### src/rtl/alu_ctrl_pkg.sv
// Shared encodings for the ALU control stage: MIPS opcode/funct fields,
// ALU operation codes and the sequencer state type.
package alu_ctrl_pkg;

  localparam logic [5:0] OPC_RTYPE  = 6'b000000;
  localparam logic [5:0] OPC_REGIMM = 6'b000001;
  localparam logic [5:0] OPC_J      = 6'b000010;
  localparam logic [5:0] OPC_JAL    = 6'b000011;
  localparam logic [5:0] OPC_BEQ    = 6'b000100;
  localparam logic [5:0] OPC_BNE    = 6'b000101;
  localparam logic [5:0] OPC_BLEZ   = 6'b000110;
  localparam logic [5:0] OPC_BGTZ   = 6'b000111;
  localparam logic [5:0] OPC_ADDI   = 6'b001000;
  localparam logic [5:0] OPC_SLTI   = 6'b001010;
  localparam logic [5:0] OPC_SLTIU  = 6'b001011;
  localparam logic [5:0] OPC_ANDI   = 6'b001100;
  localparam logic [5:0] OPC_ORI    = 6'b001101;
  localparam logic [5:0] OPC_XORI   = 6'b001110;
  localparam logic [5:0] OPC_MUL    = 6'b011100;
  localparam logic [5:0] OPC_LB     = 6'b100000;
  localparam logic [5:0] OPC_LH     = 6'b100001;
  localparam logic [5:0] OPC_LW     = 6'b100011;
  localparam logic [5:0] OPC_SB     = 6'b101000;
  localparam logic [5:0] OPC_SH     = 6'b101001;
  localparam logic [5:0] OPC_SW     = 6'b101011;

  localparam logic [5:0] FN_SLL  = 6'b000000;
  localparam logic [5:0] FN_SRL  = 6'b000010;
  localparam logic [5:0] FN_SRA  = 6'b000011;
  localparam logic [5:0] FN_JR   = 6'b001000;
  localparam logic [5:0] FN_ADD  = 6'b100000;
  localparam logic [5:0] FN_SUB  = 6'b100010;
  localparam logic [5:0] FN_AND  = 6'b100100;
  localparam logic [5:0] FN_OR   = 6'b100101;
  localparam logic [5:0] FN_XOR  = 6'b100110;
  localparam logic [5:0] FN_NOR  = 6'b100111;
  localparam logic [5:0] FN_SLT  = 6'b101010;
  localparam logic [5:0] FN_SLTU = 6'b101011;

  localparam logic [3:0] ALU_ADD  = 4'd0;
  localparam logic [3:0] ALU_SUB  = 4'd1;
  localparam logic [3:0] ALU_MUL  = 4'd2;
  localparam logic [3:0] ALU_AND  = 4'd3;
  localparam logic [3:0] ALU_OR   = 4'd4;
  localparam logic [3:0] ALU_NOR  = 4'd5;
  localparam logic [3:0] ALU_XOR  = 4'd6;
  localparam logic [3:0] ALU_SLL  = 4'd7;
  localparam logic [3:0] ALU_SRL  = 4'd8;
  localparam logic [3:0] ALU_SLT  = 4'd9;
  localparam logic [3:0] ALU_SRA  = 4'd10;
  localparam logic [3:0] ALU_SLTU = 4'd11;

  typedef enum logic [0:0] {
    IDLE     = 1'b0,
    MUL_WAIT = 1'b1
  } state_e;

endpackage

### src/rtl/alu_op_sequencer_if.sv
// Instruction-field / ALU-control bundle between the ID stage (master)
// and the ALU op sequencer (slave).
interface alu_op_sequencer_if #(
  parameter int unsigned OP_W = 4
);
  logic            InValid;
  logic [5:0]      Opcode;
  logic [5:0]      Funct;
  logic [4:0]      RtField;
  logic            Flush;
  logic [OP_W-1:0] ALUControl;
  logic            OutValid;
  logic            IsMul;
  logic            Illegal;
  logic            Stall;

  modport master (
    output InValid, Opcode, Funct, RtField, Flush,
    input  ALUControl, OutValid, IsMul, Illegal, Stall
  );

  modport slave (
    input  InValid, Opcode, Funct, RtField, Flush,
    output ALUControl, OutValid, IsMul, Illegal, Stall
  );
endinterface

### src/rtl/alu_decode.sv
// Combinational MIPS opcode/funct/rt decoder producing an ALU op code;
// undecodable encodings yield ALU_ADD with illegal set, never X.
module alu_decode
  import alu_ctrl_pkg::*;
#(
  parameter int unsigned EXT_OPS = 1
) (
  input  logic [5:0] opcode,
  input  logic [5:0] funct,
  input  logic [4:0] rt_field,
  output logic [3:0] op,
  output logic       is_mul,
  output logic       illegal
);

  always_comb begin
    op      = ALU_ADD;
    is_mul  = 1'b0;
    illegal = 1'b0;
    if (opcode == OPC_RTYPE) begin
      case (funct)
        FN_ADD, FN_JR: op = ALU_ADD;
        FN_SUB:        op = ALU_SUB;
        FN_AND:        op = ALU_AND;
        FN_OR:         op = ALU_OR;
        FN_NOR:        op = ALU_NOR;
        FN_XOR:        op = ALU_XOR;
        FN_SLL:        op = ALU_SLL;
        FN_SRL:        op = ALU_SRL;
        FN_SLT:        op = ALU_SLT;
        FN_SRA:        if (EXT_OPS != 0) op = ALU_SRA;  else illegal = 1'b1;
        FN_SLTU:       if (EXT_OPS != 0) op = ALU_SLTU; else illegal = 1'b1;
        default:       illegal = 1'b1;
      endcase
    end else begin
      case (opcode)
        OPC_ADDI, OPC_LW, OPC_LH, OPC_LB,
        OPC_SW, OPC_SH, OPC_SB, OPC_J, OPC_JAL: op = ALU_ADD;
        OPC_MUL: begin
          op     = ALU_MUL;
          is_mul = 1'b1;
        end
        OPC_BEQ, OPC_BNE, OPC_BLEZ, OPC_BGTZ: op = ALU_SUB;
        // bltz (rt=0) and bgez (rt=1); any other rt is illegal
        OPC_REGIMM: if (rt_field == 5'd0 || rt_field == 5'd1) op = ALU_SUB;
                    else illegal = 1'b1;
        OPC_ANDI:  op = ALU_AND;
        OPC_ORI:   op = ALU_OR;
        OPC_XORI:  op = ALU_XOR;
        OPC_SLTI:  op = ALU_SLT;
        OPC_SLTIU: if (EXT_OPS != 0) op = ALU_SLTU; else illegal = 1'b1;
        default:   illegal = 1'b1;
      endcase
    end
  end

endmodule

### src/rtl/alu_op_sequencer.sv
// ID/EX ALU control stage: registers the decoded op and stalls upstream
// while a multi-cycle multiply occupies EX.
module alu_op_sequencer
  import alu_ctrl_pkg::*;
#(
  parameter int unsigned OP_W       = 4,
  parameter int unsigned MUL_CYCLES = 3,
  parameter int unsigned EXT_OPS    = 1
) (
  input  logic          Clk,
  input  logic          Reset,
  alu_op_sequencer_if.slave bus
);

  localparam logic [3:0] CNT_LOAD = 4'(MUL_CYCLES - 1);

  logic [3:0]      dec_op;
  logic            dec_is_mul;
  logic            dec_illegal;

  state_e          state_q, state_d;
  logic [3:0]      cnt_q, cnt_d;
  logic [OP_W-1:0] alu_ctrl_q, alu_ctrl_d;
  logic            out_valid_q, out_valid_d;
  logic            is_mul_q, is_mul_d;
  logic            illegal_q, illegal_d;

  alu_decode #(.EXT_OPS(EXT_OPS)) u_decode (
    .opcode   (bus.Opcode),
    .funct    (bus.Funct),
    .rt_field (bus.RtField),
    .op       (dec_op),
    .is_mul   (dec_is_mul),
    .illegal  (dec_illegal)
  );

  always_comb begin
    state_d     = state_q;
    cnt_d       = cnt_q;
    alu_ctrl_d  = alu_ctrl_q;
    out_valid_d = out_valid_q;
    is_mul_d    = is_mul_q;
    illegal_d   = illegal_q;
    if (bus.Flush) begin
      state_d     = IDLE;
      cnt_d       = '0;
      alu_ctrl_d  = '0;
      out_valid_d = 1'b0;
      is_mul_d    = 1'b0;
      illegal_d   = 1'b0;
    end else begin
      case (state_q)
        IDLE: begin
          if (bus.InValid) begin
            alu_ctrl_d  = OP_W'(dec_op);
            out_valid_d = 1'b1;
            is_mul_d    = dec_is_mul;
            illegal_d   = dec_illegal;
            if (dec_is_mul && (MUL_CYCLES > 1)) begin
              state_d = MUL_WAIT;
              cnt_d   = CNT_LOAD;
            end
          end else begin
            out_valid_d = 1'b0;
          end
        end
        MUL_WAIT: begin
          // Exit on cnt==1 leaves cnt at 0, so it can never wrap.
          cnt_d = cnt_q - 4'd1;
          if (cnt_q == 4'd1) state_d = IDLE;
        end
        default: state_d = IDLE;
      endcase
    end
  end

  always_ff @(posedge Clk) begin
    if (Reset) begin
      state_q     <= IDLE;
      cnt_q       <= '0;
      alu_ctrl_q  <= '0;
      out_valid_q <= 1'b0;
      is_mul_q    <= 1'b0;
      illegal_q   <= 1'b0;
    end else begin
      state_q     <= state_d;
      cnt_q       <= cnt_d;
      alu_ctrl_q  <= alu_ctrl_d;
      out_valid_q <= out_valid_d;
      is_mul_q    <= is_mul_d;
      illegal_q   <= illegal_d;
    end
  end

  assign bus.ALUControl = alu_ctrl_q;
  assign bus.OutValid   = out_valid_q;
  assign bus.IsMul      = is_mul_q;
  assign bus.Illegal    = illegal_q;
  assign bus.Stall      = (state_q == MUL_WAIT);

endmodule

### src/flat_wrapper.sv
// flat-port wrapper written by rule: the top's interface ports become plain ports
module alu_op_sequencer_flat import alu_ctrl_pkg::*;
#(
  parameter int unsigned OP_W       = 4,
  parameter int unsigned MUL_CYCLES = 3,
  parameter int unsigned EXT_OPS    = 1
)
  (Clk, Reset, bus_InValid, bus_Opcode, bus_Funct, bus_RtField, bus_Flush, bus_ALUControl, bus_OutValid, bus_IsMul, bus_Illegal, bus_Stall);
  alu_op_sequencer_if #(.OP_W(OP_W)) bus_i ();
  input  logic Clk;
  input  logic Reset;
  input wire logic [$bits(bus_i.InValid)-1:0] bus_InValid;
  input wire logic [$bits(bus_i.Opcode)-1:0] bus_Opcode;
  input wire logic [$bits(bus_i.Funct)-1:0] bus_Funct;
  input wire logic [$bits(bus_i.RtField)-1:0] bus_RtField;
  input wire logic [$bits(bus_i.Flush)-1:0] bus_Flush;
  output wire logic [$bits(bus_i.ALUControl)-1:0] bus_ALUControl;
  output wire logic [$bits(bus_i.OutValid)-1:0] bus_OutValid;
  output wire logic [$bits(bus_i.IsMul)-1:0] bus_IsMul;
  output wire logic [$bits(bus_i.Illegal)-1:0] bus_Illegal;
  output wire logic [$bits(bus_i.Stall)-1:0] bus_Stall;
  assign bus_i.InValid = bus_InValid;
  assign bus_i.Opcode = bus_Opcode;
  assign bus_i.Funct = bus_Funct;
  assign bus_i.RtField = bus_RtField;
  assign bus_i.Flush = bus_Flush;
  assign bus_ALUControl = bus_i.ALUControl;
  assign bus_OutValid = bus_i.OutValid;
  assign bus_IsMul = bus_i.IsMul;
  assign bus_Illegal = bus_i.Illegal;
  assign bus_Stall = bus_i.Stall;
  alu_op_sequencer #(.OP_W(OP_W), .MUL_CYCLES(MUL_CYCLES), .EXT_OPS(EXT_OPS)) u_core (.Clk(Clk), .Reset(Reset), .bus(bus_i));
endmodule
### config.mk
export PLATFORM = asap7
export DESIGN_NAME = alu_op_sequencer_flat
export DESIGN_NICKNAME = d
export VERILOG_FILES = /design/src/rtl/alu_ctrl_pkg.sv /design/src/rtl/alu_op_sequencer_if.sv /design/src/rtl/alu_decode.sv /design/src/rtl/alu_op_sequencer.sv /design/src/flat_wrapper.sv
export SDC_FILE = /design/constraint.sdc
export NUM_CORES = 1
export LEC_CHECK = 0
export BUFFER_PORTS_ARGS = -buffer_cell BUFx2_ASAP7_75t_R
export CORE_ASPECT_RATIO = 1.25
export CORE_UTILIZATION = 45
export CORNER = TC
export CTS_BUF_LIST = BUFx2_ASAP7_75t_R
export DETAILED_ROUTE_END_ITERATION = 6
export PLACE_DENSITY = 0.78
export SYNTH_ARGS = -nofsm -noshare
export SYNTH_HDL_FRONTEND = slang
export SYNTH_SLANG_ARGS = --single-unit
### constraint.sdc
# times in ps, capacitances in fF
create_clock -name Clk -period 260 [get_ports Clk]
set_input_delay 52 -clock Clk [delete_from_list [all_inputs] [get_ports Clk]]
set_output_delay 52 -clock Clk [all_outputs]
set_load 0.5 [all_outputs]
---- Yosys cells after proc, flatten, opt, wreduce, memory -nomap -nowiden ----
Index checks and enable logic that the tools add are counted.
storage, ports and cells
  logic and storage cells ................. 71
  register bits after elaboration ......... 12
cells by class
  add/sub/neg operators ................... 1
  equal/unequal tests ..................... 35
  bitwise gates (word level) .............. 1
  muxes and demuxes ....................... 18
  reductions and logical operators ........ 10
operator list
  operator                                           number
  == test 6 bit (second input constant)              14
  == test 6 x 4 -> 1 bit (second input constant)     7
  case mux 4 bit (10 select lines)                   1
  case mux 4 bit (8 select lines)                    1
  == test 6 x 2 -> 1 bit (second input constant)     4
  == test 6 x 3 -> 1 bit (second input constant)     4
  OR reduction 19 bit                                1
  logical NOT 6 bit                                  2
  2-to-1 mux 4 bit                                   3
  OR reduction 12 bit                                1
  2-to-1 mux 1 bit                                   10
  case mux 4 bit (2 select lines)                    1
  == test 6 x 1 -> 1 bit (second input constant)     1
  == test 6 x 5 -> 1 bit (second input constant)     1
  == test 5 x 1 -> 1 bit (second input constant)     1
  logical NOT 5 bit                                  1
  == test 4 x 1 -> 1 bit (second input constant)     1
  case mux 1 bit (2 select lines)                    2
  AND reduction 2 bit                                2
  OR reduction 4 bit                                 1
  subtractor 4 x 1 -> 4 bit (second input constant)  1
  != test 2 x 1 -> 1 bit (second input constant)     1
  != test 2 bit (second input constant)              1
  OR reduction 2 bit                                 1
  other kinds (2)                                    2

---- Longest topological paths before layout ----
Gate-level depths: netlist of run 1.
  depth in word-level cells ............... 6
  depth in mapped cells ................... 6
  depth with buffers taken out ............ 5

---- Hierarchy ----
A second synthesis of run 1 with hierarchy kept.
second synthesis, totals
  cell total of the unflattened synthesis .. 130
  area total of the unflattened synthesis .. 15.119 sq um
by module, submodules not included
  module            seq. area each (sq um)  area each (sq um)  cells an instance  times used
  alu_op_sequencer  3.499                   8.573              60                 1
  alu_decode        0.000                   6.546              70                 1

---- Worst setup path after synthesis of run 1 ----
Ideal clock, no wire load.
  kind .................................... input to register
  start point ............................. input bus_Opcode[1]
  end point ............................... register u_core.alu_ctrl_q[0] (netlist: u_core.bus.ALUControl[0])
  setup slack ............................. 11.4 ps
  library setup time ...................... 21.2 ps
  data arrival time ....................... 227.4 ps
  data required time ...................... 238.8 ps
  cell stages on the path ................. 6
  cell sequence ........................... BUFx6f OR4x1 OR4x1 OR4x1 OA211x2 AOI221x1
on the way
  cells in the longest elaborated chain, start to end .. 4
  elaborated cells between the ends (all ways) .. 15
  classes of those cells .................. eq/ne (11); mux (2); reduce/logical (2)
RTL lines
  item                             RTL line                source
  start: declaration               flat_wrapper.sv:13      input wire logic [$bits(bus_i.Opcode)-1:0] bus_Opcode;
  == test 6 x 3 -> 1 bit           alu_decode.sv:36        case (opcode)
  OR reduction 4 bit               alu_decode.sv:36
  case mux 4 bit (8 select lines)  alu_decode.sv:36
  2-to-1 mux 4 bit *               alu_decode.sv:20        if (opcode == OPC_RTYPE) begin
  end signal: assignment           alu_op_sequencer.sv:88  alu_ctrl_q <= alu_ctrl_d;
  end: declaration                 alu_op_sequencer.sv:23  logic [OP_W-1:0] alu_ctrl_q, alu_ctrl_d;
Every way passes the cells marked *; elsewhere a longest branch is shown, timed or not.
A chain may end at the register's enable or synchronous reset.

---- Final worst setup path of run 1 ----
  start point ............................. register u_core.state_q (netlist: u_core.bus.Stall)
  end point ............................... register u_core.alu_ctrl_q[0] (netlist: u_core.bus.ALUControl[0])
on the way
  cells in the longest elaborated chain, start to end .. 2
RTL lines
  item                           RTL line                source
  start: declaration             alu_op_sequencer.sv:21  state_e state_q, state_d;
  start signal: assignment       alu_op_sequencer.sv:86  state_q <= state_d;
  inverter 1 bit (no line)       n/a
  AND reduction 2 bit (no line)  n/a
Every way passes these cells.

==> flow_summary.yaml, run 1 <==
status:
  status: "finished clean"
cts:
  clkTransAtPathRegs_ps: 24
  hold_buffers: 0
  clk_latency_ps: 42
  cts_resized: 0
  cts-root-buf: "BUFx2"
  cts_buffers: 3
  clock-sinks: 12
  cts_tree: "built"
  post-cts-setup-buffers: 0
  cts_htree_levels: 1
  clockBufferDepth: 2
routing:
  viasPerCell: 5.92
  avgRoutedWirePerCell_um: 1.33
  dr.first_iter.drc_count: 19
  first_pass_iters: 2
  drt_wl_total_um: 270
  drc_errors: 0
  ant_nets: 0
  vias: 1202
synthesis:
  synth_fp_nets: 149
  synthCells: 128
  ys_types: 26
  yosys_warnings: 1
  netlist_top_cells_count: "20 x INVx1, 12 x DFFHQNx1, 11 x NAND2x1"
  ys.flop_type: "DFFHQNx1"
  netlist_top_cells_area: "DFFHQNx1 24%, NAND2x1 6.7%, OR4x1 6.4%"
  synth.most_common_cell: "INVx1"
  async_flop_share_pct: 0
  ys_seq_elements: 12
  synth_top_area_share_pct: 24.4
  yosysTopAreaCell: "DFFHQNx1"
  seq_area_frac_synth_pct: 24.4
  synth_area_um2: 14.3
  syn_avg_cell_area_um2: 0.112
power_and_ir_drop:
  vdd_drop_max_mv: 4.53
  leakage_nw: 14.5
  cellPowerDensity_nw_per_um2: 6820
setup_path:
  path_class: "reg2reg"
  end_kind: "flip-flop"
  required_ps: 291
  start_kind: "flip-flop"
  crit_fanout: 10
  arrival_ps: 244
die:
  die_area_um2: 58.5
  num_rows: 23
  pin_count: 29
  die_y_um: 8.31
  start_util_pct: 46.4
  die_w_um: 7.05
  core_area_um2: 30.9
final_layout:
  fin_cells: 203
  drive_gt1_share_pct: 40.1
  antenna_cells: 0
  nNetsFinal: 179
  syn_to_final_growth_pct: 24.0
sta:
  slew_viol_final: 0
  worst_pin_slew_ps: 49.7
  fmaxAchievable_ghz: 4.68
  fin_ws_ps: 46.3
  fin_worst_skew_ps: 3.08
  setup_tns_ps: 0
  grt_setup_unrepaired: "false"
  post-route-min-period_ps: 214
  period_share_pct: 82.2
  hold_violations: 0
  setup_violations: 0
  relSlewSlack_pct: 84.5
global_route:
  grt_max_degree: 11
  grt_pass1_wl_um: 465
  grt_pass1_vias: 1211
  grt_use_total_pct: 6.00
  overflow: 0
place:
  dp_cells: 199
  pre_cts_ws_ps: 3.79
  gp_congestion: 0.500
  portBuffers: 27
  dp_hpwl_um: 226
worst_hold_path:
  min_path_type: "in2reg"
run:
  drv_cap: 0
==> critical path, cell delays in order, from the launching register on <==
cell and delay [ps]:
DFFHQNx1 71, NAND2x1 23, BUFx3 32, NOR2x1 19, OA211x2 41, AOI221x1 16
==> flip-flops by register name, summed over array words and instances, names as in the netlist <==
| signal | cells |
|---|---|
| u_core.cnt_q | 4 |
| u_core.bus.Stall | 1 |
| u_core.bus.OutValid | 1 |
| u_core.bus.ALUControl | 4 |
| u_core.bus.Illegal | 1 |
| u_core.bus.IsMul | 1 |
==> routing by layer <==
metal / vias up / wire [µm] / GRT usage, % / part of all wire [%]
M7: - / 0 / 0 / 0
M2: 616 / 96 / 11.4 / 36
M3: 59 / 139 / 12.7 / 51
M4: 21 / 16 / 1.85 / 5.9
M1: 506 / - / - / -
M5: 0 / 17 / 3.18 / 6.3
M6: 0 / 0 / 0 / 0
==> placed cells by master, fill, tap and decap left out, types with 2 or more instances in the layout <==
cell type,netlist,routed
NOR2x1,7,7
OA21x2,5,5
BUFx3,2,7
BUFx2,6,30
AOI221x1,2,2
AO21x1,7,7
AND5x1,2,2
XNOR2x2,3,3
AOI21x1,5,5
AND4x1,4,4
AO221x1,2,2
DFFHQNx1,12,12
OR4x1,9,9
AND3x1,3,3
OR5x1,2,2
OR3x1,6,6
AND2x2,5,5
OR2x2,4,4
NAND2x1,11,11
INVx1,20,20
OA211x2,6,6
==> area by class of cell <==
| class | count | area (µm²) |
|---|---|---|
| Timing Repair Buffer | 34 | 2.58 |
| Inverter | 20 | 0.875 |
| Clock inverter | 1 | 0.0583 |
| Multi-Input combinational cell | 87 | 9.19 |
| Sequential cell | 12 | 3.50 |
| Fill cell | 184 | 13.1 |
| Tap cell | 46 | 1.34 |
| Clock buffer | 3 | 0.219 |
==> cells by family (layout without fill, tap and decap cells) <==
| group | count (synthesis) | count (layout) | share of synthesized area, % |
|---|---|---|---|
| compound gates | 29 | 29 | 24.0 |
| flops | 12 | 12 | 24.4 |
| xor+xnor | 4 | 4 | 4.48 |
| buf+inv | 29 | 58 | 11.4 |
| simple gates | 54 | 54 | 35.6 |
==> through the flow <==
stage | hold slack, ps | cell area (µm²) | total power [mW] | utilization (%)
final | 45.1 | 17.8 | 0.121 | 57.6
after global routing | 45.0 | 17.8 | 0.125 | 57.6
after detailed placement | 60.4 | 17.5 | 0.0918 | 56.7
after global placement | 61.9 | 17.5 | 0.0914 | 56.7
after floorplan | 58.6 | 14.3 | 0.0822 | -
after CTS | 45.0 | 17.8 | 0.122 | 57.6
==> report_power, final <==
| group | total [mW] | leakage (nW) | internal, mW | switching (mW) |
|---|---|---|---|---|
| registers | 0.0563 | 2.65 | 0.0556 | 0.000711 |
| clock network | 0.0316 | 0.256 | 0.0128 | 0.0188 |
| logic | 0.0332 | 11.6 | 0.0163 | 0.0169 |
| total | 0.121 | 14.5 | 0.0846 | 0.0365 |
==> worst paths after layout <==
path / start / to / slack (ps) / cells after the start
max: u_core.bus.Stall / u_core.bus.ALUControl[0] / 46 / 5
min: Reset / u_core.cnt_q[3] / 45 / 3
max reg2reg: u_core.bus.Stall / u_core.bus.ALUControl[0] / 46 / 5
min reg2reg: u_core.bus.ALUControl[0] / u_core.bus.ALUControl[0] / 62 / 1
No activity file was read; power rests on OpenSTA's default activity.
==> run 2: changes to the inputs <==
==> constraint.sdc (replaced) <==
# times in ps, capacitances in fF
create_clock -name Clk -period 210 [get_ports Clk]
set_input_delay 42 -clock Clk [delete_from_list [all_inputs] [get_ports Clk]]
set_output_delay 42 -clock Clk [all_outputs]
set_load 0.5 [all_outputs]
==> run 2 against run 1 <==
Sequential share of layout area shrank 1.7 points. Sequential power grew 24%. Wire length grew 4.1%. Critical path type unchanged. Critical endpoint is now u_core.bus.IsMul. Largest cell class unchanged.
==> flow_summary.yaml, run 2 (synthesized netlist as in run 1, its figures left out) <==
cts:
  cts-root-buf: "BUFx2"
  clkTransAtPathRegs_ps: 24
  cts_htree_levels: 1
  cts_buffers: 3
  clk_latency_ps: 41
  clock-sinks: 12
  hold_buffers: 0
  cts_tree: "built"
  clockBufferDepth: 2
routing:
  first_pass_iters: 4
  wl_m3_um: 156
  route.top_layer_used: "M5"
  dr.first_iter.drc_count: 26
  viasPerCell: 5.65
  vias: 1237
  wl_m4_um: 14
  ant_nets: 0
  avgRoutedWirePerCell_um: 1.28
  drc_errors: 0
  drt_wl_total_um: 281
  wl_m2_um: 95
global_route:
  grt_pass1_vias: 1308
  grt_max_degree: 11
  grt_pass1_wl_um: 498
  grt_use_total_pct: 6.28
  overflow: 0
status:
  status: "finished clean"
worst_hold_path:
  min_path_type: "in2reg"
setup_path:
  required_ps: 240
  crit_fanout: 4
  end_kind: "flip-flop"
  start_kind: "flip-flop"
  path_class: "reg2reg"
  arrival_ps: 228
final_layout:
  seqCellArea_um2: 3.50
  multi_input_area_um2: 9.19
  fillers: 197
  drive_gt1_share_pct: 46.2
  fin_cells: 219
  final_cell_mix: "30 x BUFx2, 19 x INVx1, 19 x BUFx3"
  final_common_cell: "BUFx2"
  syn_to_final_growth_pct: 35.5
  antenna_cells: 0
  nNetsFinal: 195
sta:
  setup_violations: 0
  period_share_pct: 94.4
  slew_viol_final: 0
  fin_ws_ps: 11.7
  fmaxAchievable_ghz: 5.04
  fin_worst_skew_ps: 2.85
  hold_violations: 0
  grt_setup_unrepaired: "false"
  worst_pin_slew_ps: 38.8
  relSlewSlack_pct: 87.9
  setup_tns_ps: 0
  post-route-min-period_ps: 198
power_and_ir_drop:
  cellPowerDensity_nw_per_um2: 8100
  leakage_nw: 16.8
  vdd_drop_max_mv: 5.46
die:
  num_rows: 23
  die_y_um: 8.31
  core_area_um2: 30.9
  die_w_um: 7.05
  pin_count: 29
  die_area_um2: 58.5
  start_util_pct: 46.4
place:
  dp_cells: 214
  pre_cts_ws_ps: -30.8
  portBuffers: 27
  gp_congestion: 0.496
  dp_hpwl_um: 249
run:
  drv_cap: 0
==> run 2: changes by cell type in the layout (fill, tap and decap cells not counted), sizes merged <==
cell,delta
BUF,+16
==> run 2: repair_timing <==
item	4_1_cts	5_1_grt
gates resized for setup	0	1
setup buffers	0	1
endpoints found under the setup margin	0	1
==> run 2: area by class of cell <==
cell class	instances	area share [%]
Multi-Input combinational cell	87	47.3
Timing Repair Buffer	50	21.7
Sequential cell	12	18.0
Tap cell	46	6.91
Inverter	20	4.58
Clock buffer	3	1.13
Clock inverter	1	0.301
==> run 2: report_power, final <==
| group | total [mW] | switching, mW | internal, mW | leakage [nW] |
|---|---|---|---|---|
| logic | 0.0486 | 0.0225 | 0.0262 | 13.9 |
| clock network | 0.0388 | 0.0229 | 0.0159 | 0.256 |
| registers | 0.0697 | 0.000890 | 0.0688 | 2.65 |
| total | 0.157 | 0.0463 | 0.111 | 16.8 |
==> run 2: per-layer routing <==
layer,vias up,global-route usage [%]
M1,538,-
M5,0,2.46
M4,20,1.64
M6,0,0
M7,-,0
M2,632,11.6
M3,47,14.5
==> run 2: path summary, 6_finish.rpt <==
kind / startpoint / end / slack, ps / cells past startpoint
setup / recovery: u_core.bus.Stall / u_core.bus.IsMul / 12 / 5
hold / removal: Reset / u_core.cnt_q[3] / 35 / 3
setup reg to reg: u_core.bus.Stall / u_core.bus.IsMul / 12 / 5
hold reg to reg: u_core.bus.ALUControl[0] / u_core.bus.ALUControl[0] / 61 / 1
==> run 2: critical path: stages (launching register included) <==
cell and delay, ps:
DFFHQNx1 60, NAND2x1 17, OR4x1 50, INVx1 21
AO21x1 19, AND2x2 19
==> run 2: through the flow <==
step / util (%) / total power, mW / instance area, µm² / hold slack (ps)
3_3_place_gp: 61.7 / 0.120 / 19.0 / 61.7
6_report: 62.9 / 0.157 / 19.4 / 35.2
2_1_floorplan: - / 0.103 / 14.5 / 58.6
4_1_cts: 62.6 / 0.158 / 19.3 / 34.6
3_5_place_dp: 61.7 / 0.121 / 19.0 / 60.9
5_1_grt: 62.9 / 0.163 / 19.4 / 35.7
==> run 3: changes to the inputs <==
--- a/config.mk
+++ b/config.mk
@@ -5,13 +5,13 @@
 export SDC_FILE = /design/constraint.sdc
 export NUM_CORES = 1
 export LEC_CHECK = 0
-export BUFFER_PORTS_ARGS = -buffer_cell BUFx2_ASAP7_75t_R
 export CORE_ASPECT_RATIO = 1.25
 export CORE_UTILIZATION = 45
 export CORNER = TC
 export CTS_BUF_LIST = BUFx2_ASAP7_75t_R
 export DETAILED_ROUTE_END_ITERATION = 6
-export PLACE_DENSITY = 0.78
+export DONT_BUFFER_PORTS = 1
+export PLACE_DENSITY = 0.7
 export SYNTH_ARGS = -nofsm -noshare
 export SYNTH_HDL_FRONTEND = slang
 export SYNTH_SLANG_ARGS = --single-unit
==> run 3 against run 2 <==
Global-route usage is 0.73 points lower. Fmax is 2.5% lower. Via count is 13% lower. Critical path type unchanged. Critical endpoint unchanged. Highest routed layer unchanged.
==> flow_summary.yaml, run 3 (synthesized netlist as in run 1, its figures left out) <==
die:
  die_y_um: 8.31
  pin_count: 29
  die_area_um2: 58.5
  start_util_pct: 46.4
  die_w_um: 7.05
  core_area_um2: 30.9
  num_rows: 23
sta:
  relSlewSlack_pct: 87.8
  post-route-min-period_ps: 203
  hold_violations: 0
  grt_setup_unrepaired: "false"
  worst_pin_slew_ps: 39.2
  fmaxAchievable_ghz: 4.92
  whs_ps: 17.7
  setup_violations: 0
  fin_worst_skew_ps: 2.46
  period_share_pct: 96.9
  slew_viol_final: 0
setup_path:
  cp_num_buf_inv: 1
  end_kind: "flip-flop"
  path_cells: "NAND2x1 > OR4x1 > INVx1 > AO21x1 > AND2x2"
  crit_fanout: 4
  critPathSlowestCell: "DFFHQNx1"
  path_class: "reg2reg"
  crit_family: "simple AND/OR/NAND/NOR gates"
  start_kind: "flip-flop"
  slowest_delay_ps: 66
  required_ps: 240
  arrival_ps: 233
place:
  portBuffers: 0
  gp_congestion: 0.489
  dp_cells: 169
  dp_hpwl_um: 224
  dpl_cell_area_um2: 15.4
cts:
  post-cts-setup-buffers: 0
  hold_buffers: 0
  clk_latency_ps: 40
  clock-sinks: 12
  clkTransAtPathRegs_ps: 23
  clockBufferDepth: 2
  cts_htree_levels: 1
  cts-root-buf: "BUFx2"
  cts_buffers: 3
  cts_resized: 0
  cts_tree: "built"
global_route:
  grt_pass1_vias: 1070
  grt_use_total_pct: 5.56
  grt_max_degree: 11
  overflow: 0
  grt_pass1_wl_um: 430
final_layout:
  fillers: 169
  fin_area_um2: 15.6
  drive_gt1_share_pct: 26.0
  final_common_cell: "INVx1"
  syn_to_final_growth_pct: 9.26
  seqCellArea_um2: 3.50
  final_cell_mix: "20 x INVx1, 12 x DFFHQNx1, 11 x NAND2x1"
  antenna_cells: 0
  multi_input_area_um2: 9.19
  nNetsFinal: 149
  fin_cells: 173
routing:
  avgRoutedWirePerCell_um: 1.53
  vias: 1071
  drc_errors: 0
  ant_nets: 0
  viasPerCell: 6.19
  first_pass_iters: 3
  drt_wl_total_um: 264
  dr.first_iter.drc_count: 21
power_and_ir_drop:
  vdd_drop_max_mv: 5.37
  leakage_nw: 12.3
  cellPowerDensity_nw_per_um2: 8520
  p_switching_mw: 0.0348
  power_mw: 0.133
  power_frac_clock_pct: 28.8
  internal_power_mw: 0.0985
  switching_share_pct: 26.1
  comb_power_share_pct: 18.9
  seqPwrFrac_pct: 52.3
run:
  drv_cap: 0
status:
  status: "finished clean"
worst_hold_path:
  min_path_type: "in2reg"
run 3: stage by stage:
stage               setup TNS (ps)  setup WS [ps]  utilization (%)
detailed placement           -34.9          -13.2             49.8
floorplan                    -58.5          -18.8                -
finish                           0           6.61             50.7
global route                     0          0.819             50.7
CTS                              0           5.51             50.7
global placement             -32.0          -12.7             49.8
run 3: routing by layer:
metal / vias up / wire [µm] / track usage, %
M4: 18 / 25 / 2.06
M6: 0 / 0 / 0
M1: 446 / - / -
M2: 553 / 85 / 9.93
M5: 0 / 20 / 3.25
M3: 54 / 133 / 11.8
M7: - / 0 / 0
run 3: path summary, 6_finish.rpt:
kind / from / to / slack (ps) / cells past startpoint
worst min-delay path: Reset / u_core.cnt_q[3] / 18 / 2
worst max-delay path: u_core.bus.Stall / u_core.bus.IsMul / 7 / 5
worst min register to register: u_core.bus.ALUControl[0] / u_core.bus.ALUControl[0] / 61 / 1
worst max register to register: u_core.bus.Stall / u_core.bus.IsMul / 7 / 5
run 3: cell type report:
cell class	instances	share of cell area, %
clock inverters	1	0.373
multi-input cells	87	58.7
repair buffers	4	2.98
clock buffers	3	1.40
flip-flops and latches	12	22.4
well taps	46	8.57
inverters	20	5.59
run 3: power groups by stage:
stage	Combinational, mW	Clock (mW)	Sequential [mW]
floorplan	0.0304	0	0.0724
global placement	0.0249	0	0.0725
detailed placement	0.0253	0	0.0726
CTS	0.0253	0.0393	0.0697
global route	0.0263	0.0412	0.0698
finish	0.0251	0.0385	0.0697
